<file path="config.mk">
export PLATFORM = ihp-sg13g2
export DESIGN_NAME = mips_multicycle_ctrl
export DESIGN_NICKNAME = d
export VERILOG_FILES = /design/src/rtl/mips_multicycle_ctrl.sv
export SDC_FILE = /design/constraint.sdc
export NUM_CORES = 1
export LEC_CHECK = 0
export ABC_AREA = 1
export BUFFER_PORTS_ARGS = -buffer_cell sg13g2_buf_2
export CAP_MARGIN = 20
export CELL_PAD_IN_SITES_DETAIL_PLACEMENT = 1
export CELL_PAD_IN_SITES_GLOBAL_PLACEMENT = 1
export CORE_AREA = 18 18 121 114
export CTS_CLUSTER_DIAMETER = 40
export DETAILED_ROUTE_END_ITERATION = 8
export DIE_AREA = 0 0 139 132
export PLACE_DENSITY_LB_ADDON = 0.1
export SLEW_MARGIN = 5
export SYNTH_ARGS = -nofsm -noshare
export SYNTH_HDL_FRONTEND = slang
export SYNTH_SLANG_ARGS = --single-unit
</file>
<file path="constraint.sdc">
create_clock -name i_clk -period 3.5 [get_ports i_clk]
set_input_delay 0.7 -clock i_clk [delete_from_list [all_inputs] [get_ports i_clk]]
set_output_delay 0.7 -clock i_clk [all_outputs]
set_load 0.02 [all_outputs]
</file>
<file path="src/rtl/mips_multicycle_ctrl.sv">
// Multicycle MIPS-subset control FSM: Moore control word per state, plus a
// retired-instruction counter and a sticky illegal-opcode error flag.
module mips_multicycle_ctrl #(
  parameter int CNT_W    = 32,
  parameter bit ERR_HALT = 1'b1
) (
  input  logic             i_clk,
  input  logic             i_reset,
  input  logic [5:0]       i_opcode,
  input  logic [5:0]       i_funct,
  input  logic             i_zero,
  output logic             o_pcWrite,
  output logic             o_pcWriteCond,
  output logic [1:0]       o_pcSrc,
  output logic             o_iorD,
  output logic             o_memWrite,
  output logic             o_irWrite,
  output logic             o_regWrite,
  output logic [1:0]       o_regDst,
  output logic [1:0]       o_memToReg,
  output logic             o_aluSrcA,
  output logic [1:0]       o_aluSrcB,
  output logic [1:0]       o_aluOp,
  output logic [3:0]       o_state,
  output logic             o_retired,
  output logic [CNT_W-1:0] o_instrCount,
  output logic             o_error
);

  typedef enum logic [3:0] {
    S_FETCH  = 4'd0,  S_DECODE = 4'd1,  S_MEMADR = 4'd2,  S_MEMRD  = 4'd3,
    S_MEMWB  = 4'd4,  S_MEMWR  = 4'd5,  S_RTEXEC = 4'd6,  S_RTWB   = 4'd7,
    S_ITEXEC = 4'd8,  S_ITWB   = 4'd9,  S_BRANCH = 4'd10, S_JUMP   = 4'd11,
    S_JAL    = 4'd12, S_JR     = 4'd13, S_ERROR  = 4'd15
  } state_t;

  localparam logic [5:0] OP_RTYPE = 6'h00, OP_J    = 6'h02, OP_JAL  = 6'h03;
  localparam logic [5:0] OP_BNE   = 6'h05, OP_ADDI = 6'h08, OP_XORI = 6'h0E;
  localparam logic [5:0] OP_LW    = 6'h23, OP_SW   = 6'h2B;
  localparam logic [5:0] FN_JR    = 6'h08, FN_ADD  = 6'h20, FN_SUB  = 6'h22;
  localparam logic [5:0] FN_SLT   = 6'h2A;

  state_t           r_state;
  state_t           w_next;
  logic [CNT_W-1:0] r_instrCount;
  logic             r_error;
  logic             w_illegal;
  logic             w_retired;
  logic             w_pcWrite, w_pcWriteCond, w_memWrite, w_irWrite, w_regWrite;

  always_comb begin
    w_next        = S_FETCH;
    w_illegal     = 1'b0;
    w_retired     = 1'b0;
    w_pcWrite     = 1'b0;
    w_pcWriteCond = 1'b0;
    w_memWrite    = 1'b0;
    w_irWrite     = 1'b0;
    w_regWrite    = 1'b0;
    o_pcSrc       = 2'd0;
    o_iorD        = 1'b0;
    o_regDst      = 2'd0;
    o_memToReg    = 2'd0;
    o_aluSrcA     = 1'b0;
    o_aluSrcB     = 2'd0;
    o_aluOp       = 2'd0;
    case (r_state)
      S_FETCH: begin
        w_irWrite = 1'b1;
        w_pcWrite = 1'b1;
        o_aluSrcB = 2'd1;
        w_next    = S_DECODE;
      end
      S_DECODE: begin
        // ALU precomputes the branch target while the opcode is dispatched
        o_aluSrcB = 2'd3;
        case (i_opcode)
          OP_LW, OP_SW:    w_next = S_MEMADR;
          OP_RTYPE: begin
            if (i_funct == FN_ADD || i_funct == FN_SUB || i_funct == FN_SLT)
              w_next = S_RTEXEC;
            else if (i_funct == FN_JR)
              w_next = S_JR;
            else
              w_illegal = 1'b1;
          end
          OP_ADDI, OP_XORI: w_next = S_ITEXEC;
          OP_BNE:           w_next = S_BRANCH;
          OP_J:             w_next = S_JUMP;
          OP_JAL:           w_next = S_JAL;
          default:          w_illegal = 1'b1;
        endcase
        if (w_illegal) begin
          w_next    = ERR_HALT ? S_ERROR : S_FETCH;
          w_retired = !ERR_HALT;
        end
      end
      S_MEMADR: begin
        o_aluSrcA = 1'b1;
        o_aluSrcB = 2'd2;
        w_next    = (i_opcode == OP_SW) ? S_MEMWR : S_MEMRD;
      end
      S_MEMRD: begin
        o_iorD = 1'b1;
        w_next = S_MEMWB;
      end
      S_MEMWB: begin
        w_regWrite = 1'b1;
        o_memToReg = 2'd1;
        w_retired  = 1'b1;
      end
      S_MEMWR: begin
        o_iorD     = 1'b1;
        w_memWrite = 1'b1;
        w_retired  = 1'b1;
      end
      S_RTEXEC: begin
        o_aluSrcA = 1'b1;
        if (i_funct == FN_SUB)      o_aluOp = 2'd1;
        else if (i_funct == FN_SLT) o_aluOp = 2'd3;
        w_next = S_RTWB;
      end
      S_RTWB: begin
        w_regWrite = 1'b1;
        o_regDst   = 2'd1;
        w_retired  = 1'b1;
      end
      S_ITEXEC: begin
        o_aluSrcA = 1'b1;
        o_aluSrcB = 2'd2;
        o_aluOp   = (i_opcode == OP_XORI) ? 2'd2 : 2'd0;
        w_next    = S_ITWB;
      end
      S_ITWB: begin
        w_regWrite = 1'b1;
        w_retired  = 1'b1;
      end
      S_BRANCH: begin
        o_aluSrcA     = 1'b1;
        o_aluOp       = 2'd1;
        o_pcSrc       = 2'd1;
        w_pcWriteCond = ~i_zero;
        w_retired     = 1'b1;
      end
      S_JUMP: begin
        w_pcWrite = 1'b1;
        o_pcSrc   = 2'd2;
        w_retired = 1'b1;
      end
      S_JAL: begin
        w_pcWrite  = 1'b1;
        o_pcSrc    = 2'd2;
        w_regWrite = 1'b1;
        o_regDst   = 2'd2;
        o_memToReg = 2'd2;
        w_retired  = 1'b1;
      end
      S_JR: begin
        w_pcWrite = 1'b1;
        o_pcSrc   = 2'd3;
        w_retired = 1'b1;
      end
      S_ERROR: w_next = S_ERROR;
      default: w_next = S_FETCH;
    endcase
  end

  // Reset masks every side-effecting strobe so nothing is written mid-reset
  assign o_pcWrite     = w_pcWrite     & ~i_reset;
  assign o_pcWriteCond = w_pcWriteCond & ~i_reset;
  assign o_memWrite    = w_memWrite    & ~i_reset;
  assign o_irWrite     = w_irWrite     & ~i_reset;
  assign o_regWrite    = w_regWrite    & ~i_reset;
  assign o_retired     = w_retired     & ~i_reset;
  assign o_state       = r_state;
  assign o_instrCount  = r_instrCount;
  assign o_error       = r_error;

  always_ff @(posedge i_clk) begin
    if (i_reset) begin
      r_state      <= S_FETCH;
      r_instrCount <= '0;
      r_error      <= 1'b0;
    end else begin
      r_state <= w_next;
      if (w_retired) r_instrCount <= r_instrCount + CNT_W'(1);
      if (w_next == S_ERROR) r_error <= 1'b1;
    end
  end

endmodule

</file>
# After elaboration in Yosys (flattened, before gate mapping)
# Index checks and enable logic that the tools add are counted.
[totals]
latch_bits = 0
wordCells = 78
reg_bits = 37
rom_bits = 0
ram_bits = 0
in_bits = 15
memories = 0
out_inout_bits = 55
[classes]
n_addsub = 1
n_mul = 0
div = 0
magnitude_cmp = 0
shifts = 0
reduce_logical = 14
n_eq_ne = 26
muxes = 26
bitwise_logic = 8
[ops]
columns = ["op", "n"]
rows = [
  ["$add A32 B1 Y32 const B", 1],
  ["$eq A4 B4 Y1 const B", 8],
  ["$eq A6 B6 Y1 const B", 5],
  ["$pmux W4 S7", 1],
  ["$pmux W4 S6", 1],
  ["$eq A6 B4 Y1 const B", 3],
  ["$pmux W2 S3", 3],
  ["$eq A4 B3 Y1 const B", 4],
  ["$eq A6 B2 Y1 const B", 2],
  ["$mux W4", 3],
  ["$reduce_or A4 Y1", 3],
  ["$mux W1", 11],
  ["$reduce_or A2 Y1", 5],
  ["$eq A4 B2 Y1 const B", 2],
  ["$pmux W2 S2", 2],
  ["$reduce_or A8 Y1", 1],
  ["$reduce_or A7 Y1", 1],
  ["$and A1 B1 Y1", 6],
  ["$eq A6 B3 Y1 const B", 1],
  ["$logic_not A6 Y1", 1],
  ["$mux W2", 3],
  ["$eq A4 B1 Y1 const B", 1],
  ["$logic_not A4 Y1", 1],
  ["$mux W3", 1],
  ["other kinds (3)", 5],
]

# Depth between registers and ports, before layout
# Gate-level depths: netlist (run 1).
[depth]
word_depth = 9
depth_mapped = 15
depth_no_buf = 15

# Worst setup path before layout (run 1)
# No wires, ideal clock.
[synth_timing]
path_type = "input -> output"
start = "input i_reset"
end = "output o_pcWriteCond"
required_time_ps = 2800
arrival_ps = 1243
path_buffers = 2
path_stages = 3
setup_slack_ps = 1557
path_cell_list = "buf_1 buf_1 nor3_1"
[synth_via]
elab_chain_len = 2
[synth_rtl]
columns = ["item", "line", "source"]
rows = [
  ["from (decl)", "8", "input logic i_reset,"],
  ["$not A1 Y1", "170", "assign o_pcWriteCond = w_pcWriteCond & ~i_reset;"],
  ["$and A1 B1 Y1", "170", ""],
  ["to (decl)", "13", "output logic o_pcWriteCond,"],
]
# No other way between the ends.

# Worst setup path in the final report (run 1)
[layout_timing]
start = "input i_opcode[1]"
end = "output o_aluOp[1]"
[layout_via]
elab_chain_len = 3
[layout_rtl]
columns = ["item", "line", "source"]
rows = [
  ["from (decl)", "9", "input logic [5:0] i_opcode,"],
  ["$eq A6 B4 Y1", "131", "o_aluOp = (i_opcode == OP_XORI) ? 2'd2 : 2'd0;"],
  ["$mux W2", "131", ""],
  ["$pmux W2 S3", "67", "case (r_state)"],
  ["to (decl)", "23", "output logic [1:0] o_aluOp,"],
]
# No other way between the ends.

==> flow_summary.toml, run 1 <==
[power]
power_density_mw_per_mm2 = 229
peakVddDrop_mv = 4.28
cellLeakagePower_nw = 270

[placement]
gp_congestion = 0.555
portBuffers = 69
pre_cts_ws_ps = 1330
dp.cells = 405
hpwl_um = 7480

[drt]
drc = 0
vias_per_cell = 5.01
ant_nets = 0
vias = 2090
wl_um = 8920
first_iter_violations = 103
wire_per_inst_um = 21.4
first_pass_iters = 4

[global_routing]
grt_pass1_vias = 2274
grt_pass1_wl_um = 14300
grt_max_degree = 9
grt_use_total_pct = 6.88
grt-ovfl-total = 0
antenna_found_initial = 0

[logic_synthesis]
syn_inst = 300
synth_area_mm2 = 0.00396
yosysWarnings = 1
yosys.area.top_type = "dfrbpq_1"
synth_comb_area_leader = "simple AND/OR/NAND/NOR gates"
avgSynthCellArea_um2 = 13.2
ys_ff_latch = 37
ys_types = 25
netlist_top_cells_area = "dfrbpq_1, nor2_1, nand2_1"
muxShareOfSynthArea_pct = 0
synth_compound_area_share_pct = 5.69
ys_seq_area_share_pct = 45.8
synth.top_cell.area_share_pct = 45.8
yosys.area_share.simple_pct = 39.9
yosys.area_share.xor_xnor_pct = 0

[clock_tree]
htreeDepth = 3
cts_tree = "done"
cts_buffer_depth = 2
hold_buffers = 0
clkTransAtPathRegs_ps = 40
clock-sinks = 37
post_cts_resized = 0
root_buffer = "buf_4"
cts_setup_buffers = 0
clock_latency_ps = 230
cts_buffers = 9

[min_path]
min_from = "o_instrCount[30]"
hp-class = "flop to flop"

[job]
drv_cap = 0

[status]
outcome = "complete, no violations"

[timing]
tightest_slew_ps = 370
skew_ps = 8.48
hold_ws_ps = 311
rsz0062_at_grt = "false"
drv_slew = 0
layout_worst_path_cycle_share_pct = 62.1
fmax_ghz = 0.460
setup_viol = 0
setup_ws_ps = 1330
fanout_violations = 0
finalSetupTns_ps = 0
finalCriticalPeriod_ps = 2170
slew_headroom_pct = 85.2
finalHoldViolations = 0

[layout]
syn_to_final_growth_pct = 26.1
layout_commonest_cell = "buf_2"
final_cell_mix = "buf_2, inv_1, nor2_1"
nets = 431
fin_cells = 417
n_antenna_cell = 0
drive_gt1_share_pct = 24.7
nFillCells = 734

[critical_path]
critPathMaxStageDelay_ps = 230
worst-r2r-setup-slack_ps = 1480
arrival_ps = 1470
crit_path_cell_trace = "buf_2, inv_1, nor4_1, and3_1, nand2_1, o21ai_1, buf_2"
crit_path_frequent_cell = "buf_2"
critPathKind = "input port to output port"
cpLargestDelayFamily = "simple AND/OR/NAND/NOR gates"
startpoint_type = "input port"
worst_ep_required_time_ps = 2800
r2r_start = "o_state[1]"
cp-end-kind = "output port"
cp_max_fo = 3
cp_slowest_cell = "nor4_1"
critPathLaunch = "i_opcode[1]"
cp_num_buf_inv = 3

[floorplan]
die_w_um = 139
die-area_mm2 = 0.0183
nWellTaps = 0
rows = 25
initial_core_util_pct = 40.8
io_pins = 70
coreArea_mm2 = 0.00971
die_y_um = 132
## Yosys cell counts (all sizes together)
cell,count
nand2,45
nand4,5
tiehi,1
and2,3
buf,5
dfrbpq,37
or3,1
inv,53
nor2,59
a21oi,12
nor3,34
nand3,10
nand3b,3
nor2b,8
nand2b,3
and3,2
a21o,2
nor4,6
and4,1
o21ai,10
## area by class of cell
type,count,area (um2),area share [%]
sequential,37,1810,36.3
multi-input combinational,204,1800,36.1
timing repair buffer,74,662,13.3
inverter,53,298,5.96
tie,37,269,5.38
clock buffer,9,131,2.62
clock inverter,3,16.3,0.327
## final timing paths
| kind | end | cells after the start |
|---|---|---|
| worst min register to register | o_instrCount[30] | 2 |
| worst max-delay path | o_aluOp[1] | 7 |
| worst min-delay path | o_instrCount[30] | 2 |
| worst max register to register | o_instrCount[27] | 13 |
## worst reg2reg max path, stage by stage (launching register included)
cell,delay [ps]
dfrbpq_1,290
nand2_2,120
inv_1,70
nand2_1,100
nand2_1,70
nor2_2,40
nand2_2,60
nand4_1,160
nor3_2,170
nand4_1,360
nor3_2,200
nand2_1,110
nand2_1,60
nor2b_2,90
## cell families after synthesis
family,count (synthesis)
buffers and inverters,58
AO/OA/AOI/OAI,24
flip-flops,37
other,1
AND/OR/NAND/NOR,180
## sequential cells by signal, summed over array words and instances, names as in the netlist
register / cells
o_instrCount: 32
o_state: 4
o_error: 1
## layer usage
| layer | share of wire (%) | GRT usage, % | vias to the layer above | wire length (um) |
|---|---|---|---|---|
| Metal5 | 0 | 0 | - | 0 |
| Metal4 | 0.36 | 0 | 0 | 32 |
| Metal3 | 42 | 10.3 | 8 | 3700 |
| Metal2 | 58 | 18.2 | 900 | 5180 |
| Metal1 | - | - | 1182 | - |
## stage by stage
step                      power, mW  cell area [um2]  utilization, %
final                          1.14             4990            51.4
after global routing           1.21             4990            51.4
after CTS                      1.15             4990            51.4
after detailed placement      0.955             4840            49.9
after global placement        0.946             4840            49.9
after floorplan               0.831             4220               -
## power breakdown
group	switching, mW	internal [mW]
registers	0.0308	0.608
logic	0.203	0.104
clock network	0.101	0.0968
(Power assumes the default switching activity.)
==> run 2: changes to the inputs <==
--- a/config.mk
+++ b/config.mk
@@ -10,10 +10,10 @@
 export CAP_MARGIN = 20
 export CELL_PAD_IN_SITES_DETAIL_PLACEMENT = 1
 export CELL_PAD_IN_SITES_GLOBAL_PLACEMENT = 1
-export CORE_AREA = 18 18 121 114
+export CORE_AREA = 18 18 124 117
 export CTS_CLUSTER_DIAMETER = 40
 export DETAILED_ROUTE_END_ITERATION = 8
-export DIE_AREA = 0 0 139 132
+export DIE_AREA = 0 0 142 135
 export PLACE_DENSITY_LB_ADDON = 0.1
 export SLEW_MARGIN = 5
 export SYNTH_ARGS = -nofsm -noshare
==> constraint.sdc (replaced) <==
create_clock -name i_clk -period 2 [get_ports i_clk]
set_input_delay 0.4 -clock i_clk [delete_from_list [all_inputs] [get_ports i_clk]]
set_output_delay 0.4 -clock i_clk [all_outputs]
set_load 0.02 [all_outputs]
==> run 2 against run 1 <==
Net effect:
- worst hold slack got worse by 7.5 ps
- worst setup slack worse by 1100 ps
- routed wire length decreased by 1.5%
- combinational power is 73% higher
- sequential share of layout area down 0.066 points
==> flow_summary.toml, run 2 (synthesis gave the netlist of run 1 again) <==
[power]
peakVddDrop_mv = 3.23
power_density_mw_per_mm2 = 396
cellLeakagePower_nw = 282

[drt]
drc = 0
wl_um = 8780
vias_per_cell = 5.08
vias = 2123
first_pass_iters = 4
dr.max_layer_used = "Metal5"
first_iter_violations = 148
wire_per_inst_um = 21.0
ant_nets = 0
wl_metal3_um = 3510
metal2_length_um = 4990
metal4_length_um = 285

[clock_tree]
hold_buffers = 0
root_buffer = "buf_4"
post_cts_resized = 0
cts_buffers = 9
cts_buffer_depth = 2
clock-sinks = 37
htreeDepth = 3
cts_setup_buffers = 0
cts_tree = "done"
clkTransAtPathRegs_ps = 40
clock_latency_ps = 220

[timing]
fmax_ghz = 0.573
fanout_violations = 0
rsz0062_at_grt = "false"
hold_ws_ps = 304
layout_worst_path_cycle_share_pct = 87.2
finalHoldViolations = 0
setup_ws_ps = 256
drv_slew = 0
finalSetupTns_ps = 0
finalCriticalPeriod_ps = 1740
slew_headroom_pct = 91.1
setup_viol = 0
tightest_slew_ps = 223
skew_ps = 4.03

[global_routing]
grt-ovfl-total = 0
antenna_found_initial = 0
grt_use_total_pct = 6.70
grt_pass1_wl_um = 14200
grt_max_degree = 9
grt_pass1_vias = 2290

[placement]
place_area_mm2 = 0.00485
gp_congestion = 0.484
portBuffers = 69
pre_cts_ws_ps = 237
hpwl_um = 7330

[min_path]
hp-class = "flop to flop"

[layout]
layout_commonest_cell = "buf_2"
final_cell_mix = "buf_2, inv_1, nor2_1"
final_area_mm2 = 0.00500
drive_gt1_share_pct = 24.9
n_antenna_cell = 0
nets = 432
largest_reg_flops = 32
final_util_pct = 50.1
syn_to_final_growth_pct = 26.4
nFillCells = 783

[floorplan]
rows = 25
initial_core_util_pct = 39.7
die_w_um = 142
die_y_um = 135
die-area_mm2 = 0.0192
nWellTaps = 0
coreArea_mm2 = 0.00998
io_pins = 70

[critical_path]
critPathKind = "flop to flop"
worst_ep_required_time_ps = 2100
cp-end-kind = "flop"
cp_max_fo = 6
startpoint_type = "flop"
arrival_ps = 1850

[job]
drv_cap = 0

[status]
outcome = "complete, no violations"
run 2: stage by stage:
step / total power, mW / std cells
after detailed placement: 1.67 / 406
after CTS: 2.01 / 418
after global routing: 2.11 / 418
final: 1.98 / 418
after global placement: 1.66 / 406
after floorplan: 1.45 / 336
run 2: final timing paths:
path | startpoint | end | slack, ps | cells past startpoint
setup / recovery | o_state[3] | o_instrCount[27] | 260 | 14
hold / removal | o_error | o_error | 300 | 2
setup reg to reg | o_state[3] | o_instrCount[27] | 260 | 14
hold reg to reg | o_error | o_error | 300 | 2
run 2: report_power, final:
group | total, mW | switching, mW | internal [mW]
clock | 0.341 | 0.171 | 0.169
sequential | 1.11 | 0.0471 | 1.06
combinational | 0.530 | 0.348 | 0.182
run 2: layer usage:
metal / up-vias / track usage, %
Metal5: - / 0
Metal4: 2 / 0
Metal3: 42 / 9.97
Metal2: 895 / 17.8
Metal1: 1184 / -
run 2: final cells by class:
type,instances,area [um2],area share [%]
inverters,53,298,5.95
multi-input cells,204,1800,36.1
clock inverters,3,16.3,0.327
clock buffers,9,131,2.61
repair buffers,75,671,13.4
tie cells,37,269,5.37
flip-flops and latches,37,1810,36.2
run 2: critical path: stages, from the launching register on:
cell	delay, ps
dfrbpq_1	260
inv_2	50
nor2_2	90
inv_1	70
nor2_2	70
nor2_2	50
nand2_2	60
nand4_1	150
nor3_2	170
nand4_1	120
buf_1	150
nor3_2	130
nand2_1	100
nand2_1	50
nor2b_2	90
